==> src/rtl/spi_regfile_pkg.sv <==
// Shared types and sizing helpers for the SPI register-file peripheral.
// Optional feature macro used by the top level: SPI_READBACK_EN.
package spi_regfile_pkg;

  // Frame-tracking FSM states.
  typedef enum logic [2:0] {
    IDLE   = 3'd0,
    ADDR   = 3'd1,
    DATA   = 3'd2,
    FULL   = 3'd3,
    COMMIT = 3'd4
  } state_t;

  // Bits in one frame: rw flag, address field, data field.
  function automatic int frame_len(input int addr_w, input int data_w);
    return 1 + addr_w + data_w;
  endfunction

  // Bit counter width; it must reach frame_len+1 so overruns stay visible.
  function automatic int cnt_width(input int flen);
    return $clog2(flen + 2);
  endfunction

endpackage

==> src/rtl/spi_regfile_periph_if.sv <==
// Pin-level SPI bundle between the chip pads and the register-file peripheral.
// Protocol: mode 0. ncs_in low frames a transfer; copi_in is sampled on sclk_in
// rising edges and cipo_out changes on falling edges. There is no back-pressure:
// every sclk rising edge while ncs_in is low carries exactly one bit, and the
// peripheral drives cipo_out onto the pad only while cipo_oe is high.
interface spi_regfile_periph_if;
  logic ncs_in;
  logic copi_in;
  logic sclk_in;
  logic cipo_out;
  logic cipo_oe;

  modport master (output ncs_in, output copi_in, output sclk_in,
                  input cipo_out, input cipo_oe);
  modport slave  (input ncs_in, input copi_in, input sclk_in,
                  output cipo_out, output cipo_oe);
endinterface

==> src/rtl/spi_sync_edge.sv <==
// Multi-flop synchroniser for one asynchronous pin, followed by a single
// history flop that yields one-clk rise/fall pulses on the synced level.
module spi_sync_edge #(
  parameter int   SYNC_STAGES = 2,
  parameter logic RST_VAL     = 1'b0
) (
  input  logic clk,
  input  logic rst_n,
  input  logic async_in,
  output logic level,
  output logic rise,
  output logic fall
);

  logic [SYNC_STAGES-1:0] sync_q;
  logic                   prev_q;

  // Synchroniser chain plus edge-detect history; resets to the pin's idle level
  // so leaving reset never fabricates an edge.
  always_ff @(posedge clk or negedge rst_n) begin
    if (!rst_n) begin
      sync_q <= {SYNC_STAGES{RST_VAL}};
      prev_q <= RST_VAL;
    end else begin
      sync_q <= {sync_q[SYNC_STAGES-2:0], async_in};
      prev_q <= sync_q[SYNC_STAGES-1];
    end
  end

  assign level = sync_q[SYNC_STAGES-1];
  assign rise  = level & ~prev_q;
  assign fall  = ~level & prev_q;

endmodule

==> src/rtl/spi_regfile_periph.sv <==
// SPI mode-0 peripheral holding NUM_REGS x DATA_W configuration registers.
// Frame: rw bit (1 = write), ADDR_W address bits, DATA_W data bits, MSB first.
// Writes land when ncs rises after an exactly-sized frame with an in-range
// address; malformed frames pulse frame_err instead.
// Optional feature macro: SPI_READBACK_EN (read frames return reg[addr] on cipo).
module spi_regfile_periph
  import spi_regfile_pkg::*;
#(
  parameter int NUM_REGS    = 5,
  parameter int DATA_W      = 8,
  parameter int ADDR_W      = 7,
  parameter int SYNC_STAGES = 2
) (
  input  logic                       clk,
  input  logic                       rst_n,
  spi_regfile_periph_if.slave        spi,
  output logic [NUM_REGS*DATA_W-1:0] regs_out,
  output logic [NUM_REGS-1:0]        wr_strobe,
  output logic                       frame_err,
  output state_t                     dbg_state
);

  localparam int FRAME_LEN = frame_len(ADDR_W, DATA_W);
  localparam int HDR_LEN   = 1 + ADDR_W;
  localparam int CNT_W     = cnt_width(FRAME_LEN);

  localparam logic [CNT_W-1:0] CNT_HDR_LAST   = CNT_W'(HDR_LEN - 1);
  localparam logic [CNT_W-1:0] CNT_FRAME      = CNT_W'(FRAME_LEN);
  localparam logic [CNT_W-1:0] CNT_FRAME_LAST = CNT_W'(FRAME_LEN - 1);
  localparam logic [CNT_W-1:0] CNT_SAT        = CNT_W'(FRAME_LEN + 1);
  localparam logic [ADDR_W:0]  NUM_REGS_CMP   = (ADDR_W + 1)'(NUM_REGS);

  // Synced pin views.
  logic ncs_level, ncs_rise, ncs_fall;
  logic sclk_level, sclk_rise, sclk_fall;
  logic copi_level, copi_rise, copi_fall;

  spi_sync_edge #(.SYNC_STAGES(SYNC_STAGES), .RST_VAL(1'b1)) u_sync_ncs (
    .clk(clk), .rst_n(rst_n), .async_in(spi.ncs_in),
    .level(ncs_level), .rise(ncs_rise), .fall(ncs_fall)
  );

  spi_sync_edge #(.SYNC_STAGES(SYNC_STAGES), .RST_VAL(1'b0)) u_sync_sclk (
    .clk(clk), .rst_n(rst_n), .async_in(spi.sclk_in),
    .level(sclk_level), .rise(sclk_rise), .fall(sclk_fall)
  );

  spi_sync_edge #(.SYNC_STAGES(SYNC_STAGES), .RST_VAL(1'b0)) u_sync_copi (
    .clk(clk), .rst_n(rst_n), .async_in(spi.copi_in),
    .level(copi_level), .rise(copi_rise), .fall(copi_fall)
  );

  // Entry into ADDR is level-based, and copi is only ever sampled as a level.
  logic unused_edges;
  assign unused_edges = ^{ncs_fall, copi_rise, copi_fall, sclk_level};

  // FSM and frame datapath signals.
  state_t                 state_q, state_d;
  logic [CNT_W-1:0]       cnt_q;
  logic [FRAME_LEN-1:0]   shift_q, shift_d;
  logic                   bit_in;
  logic                   shift_en, cnt_en, frame_clr;
  logic                   commit_wr, commit_err;
  logic                   frame_rw, frame_ok, addr_ok;
  logic [ADDR_W-1:0]      frame_addr;
  logic [DATA_W-1:0]      frame_data;
  logic [NUM_REGS-1:0]    wr_sel;
  logic [NUM_REGS-1:0]    wr_strobe_q;
  logic                   frame_err_q;

  // A bit is only taken while the chip is selected; sclk with ncs high is noise.
  assign bit_in  = sclk_rise & ~ncs_level;
  assign shift_d = {shift_q[FRAME_LEN-2:0], copi_level};

  assign frame_rw   = shift_q[FRAME_LEN-1];
  assign frame_addr = shift_q[DATA_W +: ADDR_W];
  assign frame_data = shift_q[DATA_W-1:0];
  assign frame_ok   = (cnt_q == CNT_FRAME);
  assign addr_ok    = ({1'b0, frame_addr} < NUM_REGS_CMP);

  // State register.
  always_ff @(posedge clk or negedge rst_n) begin
    if (!rst_n) state_q <= IDLE;
    else        state_q <= state_d;
  end

  // Next-state logic: ncs rise ends the frame from any active state.
  always_comb begin
    state_d = state_q;
    case (state_q)
      IDLE: begin
        if (ncs_rise)        state_d = COMMIT;
        else if (!ncs_level) state_d = ADDR;
      end
      ADDR: begin
        if (ncs_rise)                              state_d = COMMIT;
        else if (bit_in && cnt_q == CNT_HDR_LAST)  state_d = DATA;
      end
      DATA: begin
        if (ncs_rise)                                state_d = COMMIT;
        else if (bit_in && cnt_q == CNT_FRAME_LAST)  state_d = FULL;
      end
      FULL: begin
        if (ncs_rise) state_d = COMMIT;
      end
      COMMIT:  state_d = IDLE;
      default: state_d = IDLE;
    endcase
  end

  // Output decode: shift/count enables and the commit verdict.
  always_comb begin
    shift_en   = 1'b0;
    cnt_en     = 1'b0;
    frame_clr  = 1'b0;
    commit_wr  = 1'b0;
    commit_err = 1'b0;
    case (state_q)
      ADDR, DATA: begin
        shift_en = bit_in;
        cnt_en   = bit_in;
      end
      FULL: begin
        cnt_en = bit_in && (cnt_q != CNT_SAT);
      end
      COMMIT: begin
        frame_clr  = 1'b1;
        commit_wr  = frame_ok && frame_rw && addr_ok;
        commit_err = !frame_ok || (frame_rw && !addr_ok);
      end
      default: ;
    endcase
  end

  // Bit counter and frame shift register; cleared as each frame is retired.
  always_ff @(posedge clk or negedge rst_n) begin
    if (!rst_n) begin
      cnt_q   <= '0;
      shift_q <= '0;
    end else if (frame_clr) begin
      cnt_q   <= '0;
      shift_q <= '0;
    end else begin
      if (cnt_en)   cnt_q   <= cnt_q + 1'b1;
      if (shift_en) shift_q <= shift_d;
    end
  end

  // Register bank: one DATA_W register per address.
  for (genvar k = 0; k < NUM_REGS; k++) begin : g_reg
    logic [DATA_W-1:0] reg_q;

    assign wr_sel[k] = commit_wr && (frame_addr == ADDR_W'(k));

    // Capture data on the commit cycle of a write addressed here.
    always_ff @(posedge clk or negedge rst_n) begin
      if (!rst_n)         reg_q <= '0;
      else if (wr_sel[k]) reg_q <= frame_data;
    end

    assign regs_out[k*DATA_W +: DATA_W] = reg_q;
  end

  // Strobe and error pulses, registered so they coincide with the new regs_out.
  always_ff @(posedge clk or negedge rst_n) begin
    if (!rst_n) begin
      wr_strobe_q <= '0;
      frame_err_q <= 1'b0;
    end else begin
      wr_strobe_q <= wr_sel;
      frame_err_q <= commit_err;
    end
  end

  assign wr_strobe = wr_strobe_q;
  assign frame_err = frame_err_q;
  assign dbg_state = state_q;

`ifdef SPI_READBACK_EN
  localparam logic [CNT_W-1:0] CNT_HDR = CNT_W'(HDR_LEN);

  logic [DATA_W-1:0] shift_out_q;
  logic [DATA_W-1:0] rd_val;
  logic [ADDR_W-1:0] rd_addr;
  logic              rd_rw;
  logic              load_out;
  logic              shift_out_en;

  // The header is complete in shift_d on the ADDR->DATA transition cycle.
  assign rd_rw    = shift_d[ADDR_W];
  assign rd_addr  = shift_d[ADDR_W-1:0];
  assign load_out = (state_q == ADDR) && (state_d == DATA);
  // The first falling edge in DATA precedes the first data rise, so the MSB must
  // be held through it; shift only after at least one data bit was sampled.
  assign shift_out_en = sclk_fall && !ncs_level && (state_q == DATA) && (cnt_q != CNT_HDR);

  // Read mux; out-of-range addresses read as zero.
  always_comb begin
    rd_val = '0;
    for (int k = 0; k < NUM_REGS; k++) begin
      if (rd_addr == ADDR_W'(k)) rd_val = regs_out[k*DATA_W +: DATA_W];
    end
  end

  // Read-back shifter: loaded once per read frame, so a commit cannot disturb it.
  always_ff @(posedge clk or negedge rst_n) begin
    if (!rst_n)            shift_out_q <= '0;
    else if (frame_clr)    shift_out_q <= '0;
    else if (load_out)     shift_out_q <= rd_rw ? '0 : rd_val;
    else if (shift_out_en) shift_out_q <= shift_out_q << 1;
  end

  assign spi.cipo_out = shift_out_q[DATA_W-1];
  assign spi.cipo_oe  = !ncs_level && ((state_q == DATA) || (state_q == FULL));
`else
  logic unused_sclk_fall;
  assign unused_sclk_fall = sclk_fall;

  assign spi.cipo_out = 1'b0;
  assign spi.cipo_oe  = 1'b0;
`endif

endmodule

==> src/flat_wrapper.sv <==
// flat-port wrapper written by rule: the top's interface ports become plain ports
module spi_regfile_periph_flat import spi_regfile_pkg::*;
#(
  parameter int NUM_REGS    = 5,
  parameter int DATA_W      = 8,
  parameter int ADDR_W      = 7,
  parameter int SYNC_STAGES = 2
)
  (clk, rst_n, regs_out, wr_strobe, frame_err, dbg_state, spi_ncs_in, spi_copi_in, spi_sclk_in, spi_cipo_out, spi_cipo_oe);
  spi_regfile_periph_if spi_i ();
  input  logic clk;
  input  logic rst_n;
  output logic [NUM_REGS*DATA_W-1:0] regs_out;
  output logic [NUM_REGS-1:0] wr_strobe;
  output logic frame_err;
  output state_t dbg_state;
  input wire logic [$bits(spi_i.ncs_in)-1:0] spi_ncs_in;
  input wire logic [$bits(spi_i.copi_in)-1:0] spi_copi_in;
  input wire logic [$bits(spi_i.sclk_in)-1:0] spi_sclk_in;
  output wire logic [$bits(spi_i.cipo_out)-1:0] spi_cipo_out;
  output wire logic [$bits(spi_i.cipo_oe)-1:0] spi_cipo_oe;
  assign spi_i.ncs_in = spi_ncs_in;
  assign spi_i.copi_in = spi_copi_in;
  assign spi_i.sclk_in = spi_sclk_in;
  assign spi_cipo_out = spi_i.cipo_out;
  assign spi_cipo_oe = spi_i.cipo_oe;
  spi_regfile_periph #(.NUM_REGS(NUM_REGS), .DATA_W(DATA_W), .ADDR_W(ADDR_W), .SYNC_STAGES(SYNC_STAGES)) u_core (.clk(clk), .rst_n(rst_n), .spi(spi_i), .regs_out(regs_out), .wr_strobe(wr_strobe), .frame_err(frame_err), .dbg_state(dbg_state));
endmodule
==> config.mk <==
export PLATFORM = ihp-sg13g2
export DESIGN_NAME = spi_regfile_periph_flat
export DESIGN_NICKNAME = d
export VERILOG_FILES = /design/src/rtl/spi_regfile_pkg.sv /design/src/rtl/spi_regfile_periph_if.sv /design/src/rtl/spi_sync_edge.sv /design/src/rtl/spi_regfile_periph.sv /design/src/flat_wrapper.sv
export SDC_FILE = /design/constraint.sdc
export NUM_CORES = 1
export LEC_CHECK = 0
export BUFFER_PORTS_ARGS = -buffer_cell sg13g2_buf_4
export CORE_ASPECT_RATIO = 1.1
export CORE_MARGIN = 17
export CORE_UTILIZATION = 37
export CTS_CLUSTER_SIZE = 5
export DETAILED_ROUTE_END_ITERATION = 10
export HOLD_SLACK_MARGIN = 0.1
export SETUP_SLACK_MARGIN = 0.05
export SLEW_MARGIN = 0
export SYNTH_ARGS = -nofsm -noshare
export SYNTH_HDL_FRONTEND = slang
export SYNTH_SLANG_ARGS = --single-unit
==> constraint.sdc <==
create_clock -name clk -period 2.55 [get_ports clk]
set_clock_uncertainty 0.05 [all_clocks]
set_input_delay 0.3825 -clock clk [delete_from_list [all_inputs] [get_ports clk]]
set_output_delay 0.3825 -clock clk [all_outputs]
set_load 0.02 [all_outputs]
==> results of run 1 <==
kinds of logic (layout without fill, tap and decap cells):
group	after synthesis	count (layout)	share of synthesized area [%]
flops	78	78	66.67
compound gates	25	25	4.019
xor+xnor	3	3	0.7597
mux	44	44	13.93
other cells	1	2	0.1266
buf+inv	21	110	2.596
simple gates	73	73	11.90
per-stage QoR:
| stage | power [mW] | instance area [um2] | utilization (%) | setup slack, ns | hold WS, ns |
|---|---|---|---|---|---|
| final | 2.518 | 7051 | 46.46 | 0.7919 | 0.1436 |
| after global routing | 2.591 | 7051 | 46.46 | 0.6442 | 0.1543 |
| after CTS | 2.537 | 7034 | 46.35 | 0.7810 | 0.1032 |
| after detailed placement | 1.756 | 6599 | 43.48 | 0.7888 | 0.1363 |
| after global placement | 1.755 | 6599 | 43.48 | 0.8596 | 0.1342 |
| after floorplan | 1.720 | 5739 | - | 1.118 | 0.1336 |
layer usage:
metal / GRT usage (%) / wire (um)
Metal2: 14.43 / 5052
Metal3: 8.202 / 4098
Metal4: 0 / 140
Metal5: 0 / 0
cells in the final DEF, fill, tap and decap left out:
master,instances
nor4_2,3
nor2_1,4
a22oi_1,2
inv_1,10
dlygate4sd3_1,3
xor2_1,2
nand2_1,36
and2_1,1
nor3_1,3
nand3_1,4
nor2_2,1
buf_4,54
buf_1,27
nand4_1,3
or2_1,1
or4_1,5
o21ai_1,18
buf_8,16
nor4_1,5
tielo,2
nand2b_1,5
nor3_2,1
xnor2_1,1
nand3b_1,1
dfrbpq_1,78
mux2_1,44
a21oi_1,5
cell type report:
cell class | count | share of cell area (%)
clock inverter | 2 | 0.1544
sequential | 78 | 54.19
clock buffer | 17 | 5.558
timing repair buffer | 83 | 14.38
multi-input combinational | 145 | 24.88
tie | 2 | 0.2059
inverter | 8 | 0.6176
state kept, by name (all words and copies together), names as in the netlist:
| register | flops |
|---|---|
| u_core.cnt_q | 5 |
| u_core.dbg_state | 3 |
| u_core.frame_err | 1 |
| u_core.g.reg_q | 40 |
| u_core.shift_q | 16 |
| u_core.u_sync_copi.sync_q | 2 |
| u_core.u_sync_ncs.prev_q | 1 |
| u_core.u_sync_ncs.sync_q | 2 |
| u_core.u_sync_sclk.prev_q | 1 |
| u_core.u_sync_sclk.sync_q | 2 |
| u_core.wr_strobe | 5 |
repair_timing:
item	in CTS	in global routing
hold buffers	2	1
setup endpoints to repair	0	0
hold endpoints to repair	2	1
path summary, 6_finish.rpt:
path,start,cells after the start,to,slack [ns]
setup / recovery,u_core.shift_q[13],4,u_core.g_reg[0].reg_q[7],0.79
hold / removal,u_core.u_sync_ncs.sync_q[0],0,u_core.u_sync_ncs.sync_q[1],0.14
setup reg to reg,u_core.shift_q[13],4,u_core.g_reg[0].reg_q[7],0.79
hold reg to reg,u_core.u_sync_ncs.sync_q[0],0,u_core.u_sync_ncs.sync_q[1],0.14
max in group asynchronous,rst_n,4,u_core.u_sync_copi.sync_q[0],1.53
min in group asynchronous,rst_n,1,u_core.g_reg[3].reg_q[3],0.20
report_power, final:
part | switching [mW] | internal, mW
combinational | 0.0360 | 0.0225
clock | 0.302 | 0.475
sequential | 0.0126 | 1.67
==> summary.md, run 1 <==
| Metric | Value |
|---|---|
| Outcome | `finished, violations left` |
| Violated checks | `max-fanout violations` |
| Non-Filler Instances | `335` |
| CTS tree | `done` |
| Gr usage total | `5.439%` |
| 1st-iter DRT viols | `78` |
| # diodes | `0` |
| Main flop type after synthesis | `dfrbpq_1` |
| Area share of the largest cell type after synthesis | `66.67%` |
| Total grt overflow | `0` |
| Worst Path Arrival | `1.92 ns` |
| Die X | `152.7 um` |
| PD cells | `357.2 mW/mm2` |
| Die area | `0.02512 mm2` |
| Vias per cell | `6.012` |
| Max-fanout violation count | `1` |
| Worst path most repeated cell | `nor4_2` |
| Fin crit share | `68.95%` |
| Number of I/O port buffers | `53` |
| Max-slew headroom | `79.86%` |
| IO Count | `56` |
| CP top delay family | `simple AND/OR/NAND/NOR gates` |
| Post-CTS resize count | `0` |
| Post-DR wirelength/cell | `27.73 um` |
| Area delta synth->final | `23.01%` |
| Layout net count | `340` |
| Synth Warn # | `1` |
| Share of layout cells above drive strength 1 | `22.39%` |
| Area leader, netlist | `dfrbpq_1` |
| H-tree depth | `4` |
| Count leader, synth | `dfrbpq_1` |
| Critical Path Start Type | `flip-flop` |
| Clk buf depth | `2` |
| Dpl hpwl | `6953 um` |
| CP max FO | `8` |
| Final Hold Fails | `0` |
| Vert. Die Dim | `164.5 um` |
| Pre-antenna DRT Iters | `4` |
| Clock root cell | `buf_4` |
| Setup bufs post-CTS | `0` |
| Vias post-DR | `2014` |
| Synthesized area per cell | `23.39 um2` |
| # fillers | `843` |
| Synthesized area | `0.005732 mm2` |
| CP max-delay cell | `nor4_2` |
| CP Buf/Inv Count | `0` |
| Footprint of the multi-input gates | `0.001755 mm2` |
| Pin count of the biggest net entering global routing | `17` |
| Most frequent cells after synthesis | `dfrbpq_1, mux2_1, nand2_1, o21ai_1, buf_1` |
| Well-Tap Cells | `0` |
| DRC viols | `0` |
| Setup Total Neg Slack | `0 ns` |
| Initial antenna violation count | `0` |
| Hold/Removal Path Class | `reg -> reg` |
| Worst vdd ir | `0.007681 V` |
| FF+latch area | `0.003821 mm2` |
| Max-slew violations | `0` |
| Sequential-to-total area share from yosys stat | `66.67%` |
| Initial Util | `37.77%` |
| Max Clock Freq | `568.8 MHz` |
| Crit path cell chain | `nor4_2, nand4_1, nor4_2, mux2_1` |
| DP Cell Count | `313` |
| Req. time, crit path | `2.72 ns` |
| Crit Path Class | `reg -> reg` |
| Clk Latency, worst-skew pair | `0.34 ns` |
| Cells after synthesis | `245` |
| Row Count | `34` |
| LEAKAGE | `560.8 nW` |
| CP max stage delay | `0.54 ns` |
| # setup viols final | `0` |
| RSZ-0062 raised after global routing | `no` |
| First-pass GRT wire length | `15000 um` |
| Worst-path clk slew | `0.03 ns` |
| CP endpoint kind | `flip-flop` |
| CTS Sinks | `78` |
| Ranking of synthesized cells by area | `dfrbpq_1, mux2_1, nand2_1, o21ai_1, buf_1` |
| Yosys cell types | `26` |
| Final wirelength | `9291 um` |
| Clock buffer count from CTS | `17` |
| Core ar. | `0.01518 mm2` |
| Vias in the first global route | `2157` |
| Worst Tran Pin Value | `0.5049 ns` |
| Minimum clock period | `1.758 ns` |
| # Max-Cap Violations | `0` |
| Count of state elements after synthesis | `78` |
| Routability cong. | `0.4706` |
| Antenna Violating Nets Remaining | `0` |
(Power assumes the default switching activity.)
==> run 2: changes to the inputs <==
--- a/config.mk
+++ b/config.mk
@@ -5,6 +5,7 @@
 export SDC_FILE = /design/constraint.sdc
 export NUM_CORES = 1
 export LEC_CHECK = 0
+export ABC_AREA = 1
 export BUFFER_PORTS_ARGS = -buffer_cell sg13g2_buf_4
 export CORE_ASPECT_RATIO = 1.1
 export CORE_MARGIN = 17
==> constraint.sdc (replaced) <==
create_clock -name clk -period 1.53 [get_ports clk]
set_clock_uncertainty 0.05 [all_clocks]
set_input_delay 0.2295 -clock clk [delete_from_list [all_inputs] [get_ports clk]]
set_output_delay 0.2295 -clock clk [all_outputs]
set_load 0.02 [all_outputs]
==> summary.md, run 2 <==
| Metric | Value |
|---|---|
| Share of layout cells above drive strength 1 | `20.10% (-2.3 points)` |
| First-pass GRT wire length | `16410 um (+9.4%)` |
| Well-Tap Cells | `0 (unchanged)` |
| Clk Latency, worst-skew pair | `0.33 ns (about the same)` |
| Clock buffer count from CTS | `17 (unchanged)` |
| Area share of the largest cell type after synthesis | `64.70% (-2.0 points)` |
| Hold/Removal Path Class | `reg -> reg` |
| Worst-path clk slew | `0.03 ns (about the same)` |
| Pre-antenna DRT Iters | `4 (unchanged)` |
| # fillers | `893 (+5.9%)` |
| Worst vdd ir | `0.008911 V (+16%)` |
| RSZ-0062 raised after global routing | `no` |
| Commonest cells after routing, fill and taps aside | `dfrbpq_1, nand2_1, o21ai_1, buf_4, inv_1` |
| Synthesized area per cell | `18.57 um2 (-21%)` |
| Area delta synth->final | `20.98%` |
| Max-fanout violation count | `1 (unchanged)` |
| Gr usage total | `5.662% (+0.22 points)` |
| Violated checks | `max-fanout violations` |
| Antenna Violating Nets Remaining | `0 (unchanged)` |
| Count of state elements after synthesis | `78 (unchanged)` |
| Max-slew violations | `0 (unchanged)` |
| Most frequent cells after synthesis | `dfrbpq_1, nand2_1, o21ai_1, inv_1, nand3_1` |
| Clk buf depth | `2 (unchanged)` |
| # Max-Cap Violations | `0 (unchanged)` |
| Critical Path Start Type | `flip-flop` |
| Main flop type after synthesis | `dfrbpq_1` |
| CTS Sinks | `78 (unchanged)` |
| Crit Path Class | `reg -> reg` |
| 1st-iter DRT viols | `120 (+54%)` |
| DRC viols | `0 (unchanged)` |
| Initial Util | `38.29% (+0.53 points)` |
| # diodes | `0 (unchanged)` |
| LEAKAGE | `565.1 nW (+0.75%)` |
| Ranking of synthesized cells by area | `dfrbpq_1, o21ai_1, nand2_1, inv_1, nand3_1` |
| Routability cong. | `0.4842 (+2.9%)` |
| Final wirelength | `10280 um (+11%)` |
| Hold Worst Slack | `0.1432 ns (-0.0003630 ns)` |
| Fin crit share | `87.19% (+18 points)` |
| Total grt overflow | `0 (unchanged)` |
| Minimum clock period | `1.334 ns (-0.4241 ns)` |
| CTS tree | `done` |
| Largest Register | `u_core.g.reg_q` |
| Max reg flops | `40 (unchanged)` |
| Synth Warn # | `1 (unchanged)` |
| Setup Total Neg Slack | `0 ns (unchanged)` |
| Vias in the first global route | `2498 (+16%)` |
| Largest registers | `u_core.g.reg_q x40, u_core.shift_q x16` |
| Req. time, crit path | `1.68 ns (-1.04 ns)` |
| Worst Tran Pin Value | `0.2620 ns (-0.2429 ns)` |
| Synthesized area | `0.005906 mm2 (+3.0%)` |
| Dpl hpwl | `7704 um (+11%)` |
| Yosys cell types | `22 (-15%)` |
| Worst Path Arrival | `1.48 ns (-0.44 ns)` |
| Clock root cell | `buf_4` |
| Most common cell after layout, fill and taps aside | `dfrbpq_1` |
| Core ar. | `0.01542 mm2 (+1.6%)` |
| Row Count | `34 (unchanged)` |
| Sequential-to-total area share from yosys stat | `64.70% (-2.0 points)` |
| Hold Path Depth | `0 (unchanged)` |
| Area leader, netlist | `dfrbpq_1` |
| Pin count of the biggest net entering global routing | `17 (unchanged)` |
| Max Clock Freq | `749.6 MHz (+32%)` |
| H-tree depth | `4 (unchanged)` |
| Initial antenna violation count | `0 (unchanged)` |
| Cells after synthesis | `318 (+30%)` |
| Max-slew headroom | `89.55% (+9.7 points)` |
| Final Hold Fails | `0 (unchanged)` |
| Die X | `154.5 um (+1.2%)` |
| Layout net count | `423 (+24%)` |
| # setup viols final | `0 (unchanged)` |
| CP max FO | `8 (unchanged)` |
| Outcome | `finished, violations left` |
| Number of cells on the worst reg-to-reg path | `9 (+5)` |
| PD cells | `648.6 mW/mm2 (+82%)` |
| CP endpoint kind | `flip-flop` |
| Number of I/O port buffers | `53 (unchanged)` |
| IO Count | `56 (unchanged)` |
| Vias per cell | `5.895 (-1.9%)` |
| Count leader, synth | `dfrbpq_1` |
| Die area | `0.02572 mm2 (+2.4%)` |
| Post-DR wirelength/cell | `24.59 um (-11%)` |
| Vert. Die Dim | `166.5 um (+1.2%)` |
| Vias post-DR | `2464 (+22%)` |
run 2: what timing repair did:
action | CTS | global route
gates resized for setup | 0 | 2
setup buffers | 0 | 1
endpoints found under the setup margin | 0 | 13
endpoints found under the hold margin | 4 | 0
hold buffers | 4 | 0
run 2: area by class of cell:
| class | count | area [um2] | share of cell area, % |
|---|---|---|---|
| Sequential cell | 78 | 3821 | 53.48 |
| Multi-Input combinational cell | 189 | 1589 | 22.24 |
| Timing Repair Buffer | 94 | 1109 | 15.52 |
| Clock buffer | 17 | 391.9 | 5.485 |
| Inverter | 36 | 208.7 | 2.920 |
| Tie cell | 2 | 14.52 | 0.2031 |
| Clock inverter | 2 | 10.89 | 0.1524 |
run 2: cells by family after synthesis:
| family | after synthesis | share of synthesized area [%] |
|---|---|---|
| flops | 78 | 64.70 |
| simple gates | 120 | 16.19 |
| other cells | 1 | 0.1229 |
| compound gates | 69 | 10.60 |
| buf+inv | 50 | 8.387 |
run 2: path summary, 6_finish.rpt:
check	slack, ns	endpoint	start
min in group asynchronous	0.40	u_core.u_sync_sclk.sync_q[0]	rst_n
setup / recovery	0.20	u_core.g_reg[0].reg_q[1]	u_core.dbg_state[1]
hold reg to reg	0.14	u_core.u_sync_copi.sync_q[1]	u_core.u_sync_copi.sync_q[0]
hold / removal	0.14	u_core.u_sync_copi.sync_q[1]	u_core.u_sync_copi.sync_q[0]
max in group asynchronous	0.51	u_core.g_reg[1].reg_q[7]	rst_n
setup reg to reg	0.20	u_core.g_reg[0].reg_q[1]	u_core.dbg_state[1]
run 2: per-layer routing:
metal | up-vias | track usage (%) | wire, um
Metal5 | - | 0 | 28
Metal4 | 3 | 0 | 188
Metal3 | 37 | 8.404 | 4172
Metal2 | 1134 | 14.95 | 5891
Metal1 | 1290 | - | -
run 2: report_power, final:
part | internal, mW | total, mW | switching [mW]
combinational | 0.143 | 0.386 | 0.243
sequential | 2.89 | 2.95 | 0.0590
clock | 0.790 | 1.30 | 0.512
run 2: worst max-delay path, stage by stage, from the launching register on:
cell and delay [ns]:
dfrbpq_1 0.24, inv_4 0.04, nand3_1 0.11, nor2b_2 0.09, nand2_2 0.07, nor2_2 0.12, nand3_1 0.11, buf_2 0.13
buf_1 0.14, o21ai_1 0.11
run 2: metrics by stage:
stage	power (mW)	instances	setup slack [ns]	cell area, um2	util (%)
final	4.634	418	0.1960	7145	46.33
after global routing	4.804	418	0.07100	7145	46.33
after CTS	4.662	417	0.1688	7129	46.22
after detailed placement	3.354	394	0.1801	6661	43.19
after global placement	3.341	394	0.2350	6661	43.19
after floorplan	3.201	319	0.3344	5913	-
==> run 3: changes to the inputs <==
--- a/config.mk
+++ b/config.mk
@@ -7,12 +7,15 @@
 export LEC_CHECK = 0
 export ABC_AREA = 1
 export BUFFER_PORTS_ARGS = -buffer_cell sg13g2_buf_4
+export CELL_PAD_IN_SITES_DETAIL_PLACEMENT = 1
+export CELL_PAD_IN_SITES_GLOBAL_PLACEMENT = 1
 export CORE_ASPECT_RATIO = 1.1
 export CORE_MARGIN = 17
 export CORE_UTILIZATION = 37
 export CTS_CLUSTER_SIZE = 5
 export DETAILED_ROUTE_END_ITERATION = 10
 export HOLD_SLACK_MARGIN = 0.1
+export PLACE_DENSITY_LB_ADDON = 0.1
 export SETUP_SLACK_MARGIN = 0.05
 export SLEW_MARGIN = 0
 export SYNTH_ARGS = -nofsm -noshare
==> summary.md, run 3 (synthesis results as in run 2) <==
| Metric | Value |
|---|---|
| Outcome | `finished, violations left` |
| Violated checks | `max-fanout violations` |
| 1st-iter DRT viols | `107 (-11%)` |
| CP max-delay cell | `nor3_1` |
| Hold Worst Slack | `0.1459 ns (+0.002672 ns)` |
| Largest Register | `u_core.g.reg_q` |
| Worst Tran Pin Value | `0.2764 ns (+0.01440 ns)` |
| Crit path cell chain | `nor3_1, nand3_1, nor2_2, nand3_1, buf_4, buf_1, o21ai_1` |
| DP Cell Count | `398 (+1.0%)` |
| Vias per cell | `5.749 (-2.5%)` |
| Max Clock Freq | `732.9 MHz (-2.2%)` |
| Final wirelength | `11260 um (+9.6%)` |
| CTS tree | `done` |
| Vert. Die Dim | `166.5 um (unchanged)` |
| Layout net count | `431 (+1.9%)` |
| Die X | `154.5 um (unchanged)` |
| Largest registers | `u_core.g.reg_q x40, u_core.shift_q x16` |
| DRC viols | `0 (unchanged)` |
| PD cells | `642.8 mW/mm2 (-0.89%)` |
| Max-slew headroom | `88.98% (-0.57 points)` |
| Clock root cell | `buf_4` |
| Antenna Violating Nets Remaining | `0 (unchanged)` |
| Most common cell after layout, fill and taps aside | `dfrbpq_1` |
| Metal2 WL | `5969 um (+1.3%)` |
| # setup viols final | `0 (unchanged)` |
| Core ar. | `0.01542 mm2 (unchanged)` |
| CP max stage delay | `0.20 ns (-0.04 ns)` |
| Clk Latency, worst-skew pair | `0.34 ns (about the same)` |
| Total grt overflow | `0 (unchanged)` |
| Fin util | `46.91% (+0.58 points)` |
| Row Count | `34 (unchanged)` |
| Metal3 Routed Length | `5285 um (+27%)` |
| # diodes | `0 (unchanged)` |
| CP max FO | `8 (unchanged)` |
| Vias post-DR | `2449 (-0.61%)` |
| # Max-Cap Violations | `0 (unchanged)` |
| Post-CTS resize count | `0 (unchanged)` |
| Max-fanout violation count | `1 (unchanged)` |
| Routability cong. | `0.4879 (+0.76%)` |
| CP Buf/Inv Count | `2 (-1)` |
| Fin crit share | `89.18% (+2.0 points)` |
| Final Hold Fails | `0 (unchanged)` |
| Worst path most repeated cell | `nand3_1` |
| Share of layout cells above drive strength 1 | `21.36% (+1.3 points)` |
| Post-DR wirelength/cell | `26.44 um (+7.5%)` |
| Pre-antenna DRT Iters | `4 (unchanged)` |
| CP endpoint kind | `flip-flop` |
| Commonest cells after routing, fill and taps aside | `dfrbpq_1, nand2_1, o21ai_1, buf_4` |
| IO Count | `56 (unchanged)` |
| Initial Util | `38.29% (unchanged)` |
| First-pass GRT wire length | `18010 um (+9.7%)` |
| Metal4 wire len | `7 um (-96%)` |
| Gr usage total | `6.337% (+0.67 points)` |
| Minimum clock period | `1.364 ns (+0.03037 ns)` |
| Number of I/O port buffers | `53 (unchanged)` |
| Well-Tap Cells | `0 (unchanged)` |
| Area delta synth->final | `22.49%` |
| Hold/Removal Path Class | `reg -> reg` |
| LEAKAGE | `519.6 nW (-8.0%)` |
| Vias in the first global route | `2746 (+9.9%)` |
| CP top delay family | `simple AND/OR/NAND/NOR gates` |
| Worst vdd ir | `0.01168 V (+31%)` |
| Non-Filler Instances | `426 (+1.9%)` |
| Crit Path Class | `reg -> reg` |
| Dpl ws | `0.08359 ns (-0.09650 ns)` |
| Pin count of the biggest net entering global routing | `17 (unchanged)` |
| Max reg flops | `40 (unchanged)` |
| Die area | `0.02572 mm2 (unchanged)` |
| Top Layer Used | `Metal4` |
| Req. time, crit path | `1.68 ns (about the same)` |
| H-tree depth | `4 (unchanged)` |
| RSZ-0062 raised after global routing | `no` |
| Clk buf depth | `2 (unchanged)` |
| Clock buffer count from CTS | `17 (unchanged)` |
| Initial antenna violation count | `0 (unchanged)` |
| Worst Path Arrival | `1.52 ns (+0.04 ns)` |
| Setup Total Neg Slack | `0 ns (unchanged)` |
| Final Worst Setup Slack | `0.1656 ns (-0.03037 ns)` |
| CTS Sinks | `78 (unchanged)` |
| Dpl hpwl | `8410 um (+9.2%)` |
| Worst-path clk slew | `0.03 ns (about the same)` |
| Max-slew violations | `0 (unchanged)` |
| Critical Path Start Type | `flip-flop` |
-- run 3: cell count changes in the layout (fill, tap and decap cells not counted) --
cell,previous run,this run
buf_1,34,35
nor3_2,1,0
dlygate4sd3_1,4,3
buf_4,54,60
nor3_1,7,8
buf_2,3,5
-- run 3: final timing paths --
kind                                                    from                            to  slack [ns]  cells past startpoint
worst max-delay path                      u_core.shift_q[13]      u_core.g_reg[2].reg_q[1]        0.17                      7
worst min-delay path            u_core.u_sync_sclk.sync_q[0]  u_core.u_sync_sclk.sync_q[1]        0.15                      0
worst max register to register            u_core.shift_q[13]      u_core.g_reg[2].reg_q[1]        0.17                      7
worst min register to register  u_core.u_sync_sclk.sync_q[0]  u_core.u_sync_sclk.sync_q[1]        0.15                      0
max in group asynchronous                              rst_n      u_core.g_reg[0].reg_q[7]        0.80                      4
min in group asynchronous                              rst_n            u_core.shift_q[14]        0.17                      2
-- run 3: layout make-up --
type	count	area, um2
clock buffer	17	391.9
multi-input combinational	189	1582
inverter	36	208.7
timing repair buffer	102	1205
tie	2	14.52
clock inverter	2	10.89
sequential	78	3821
fill	1031	8188
-- run 3: report_power, final --
group          internal, mW  switching [mW]
sequential             2.89          0.0595
clock                 0.792           0.520
combinational         0.143           0.249
total                  3.82           0.829
-- run 3: layer usage --
layer | global-route usage [%] | vias to the layer above
Metal1 | - | 1308
Metal2 | 15.33 | 1137
Metal3 | 10.50 | 4
Metal4 | 0 | 0
Metal5 | 0 | -
-- run 3: per-stage QoR --
| step | total power, mW | cell area [um2] |
|---|---|---|
| after floorplan | 3.201 | 5913 |
| after global placement | 3.360 | 6702 |
| after detailed placement | 3.370 | 6710 |
| after CTS | 4.693 | 7161 |
| after global routing | 4.834 | 7234 |
| final | 4.650 | 7234 |
-- run 3: timing repair --
action,in CTS,in global routing
hold buffers,3,0
setup buffers,0,6
hold endpoints to repair,3,0
setup endpoints to repair,0,25
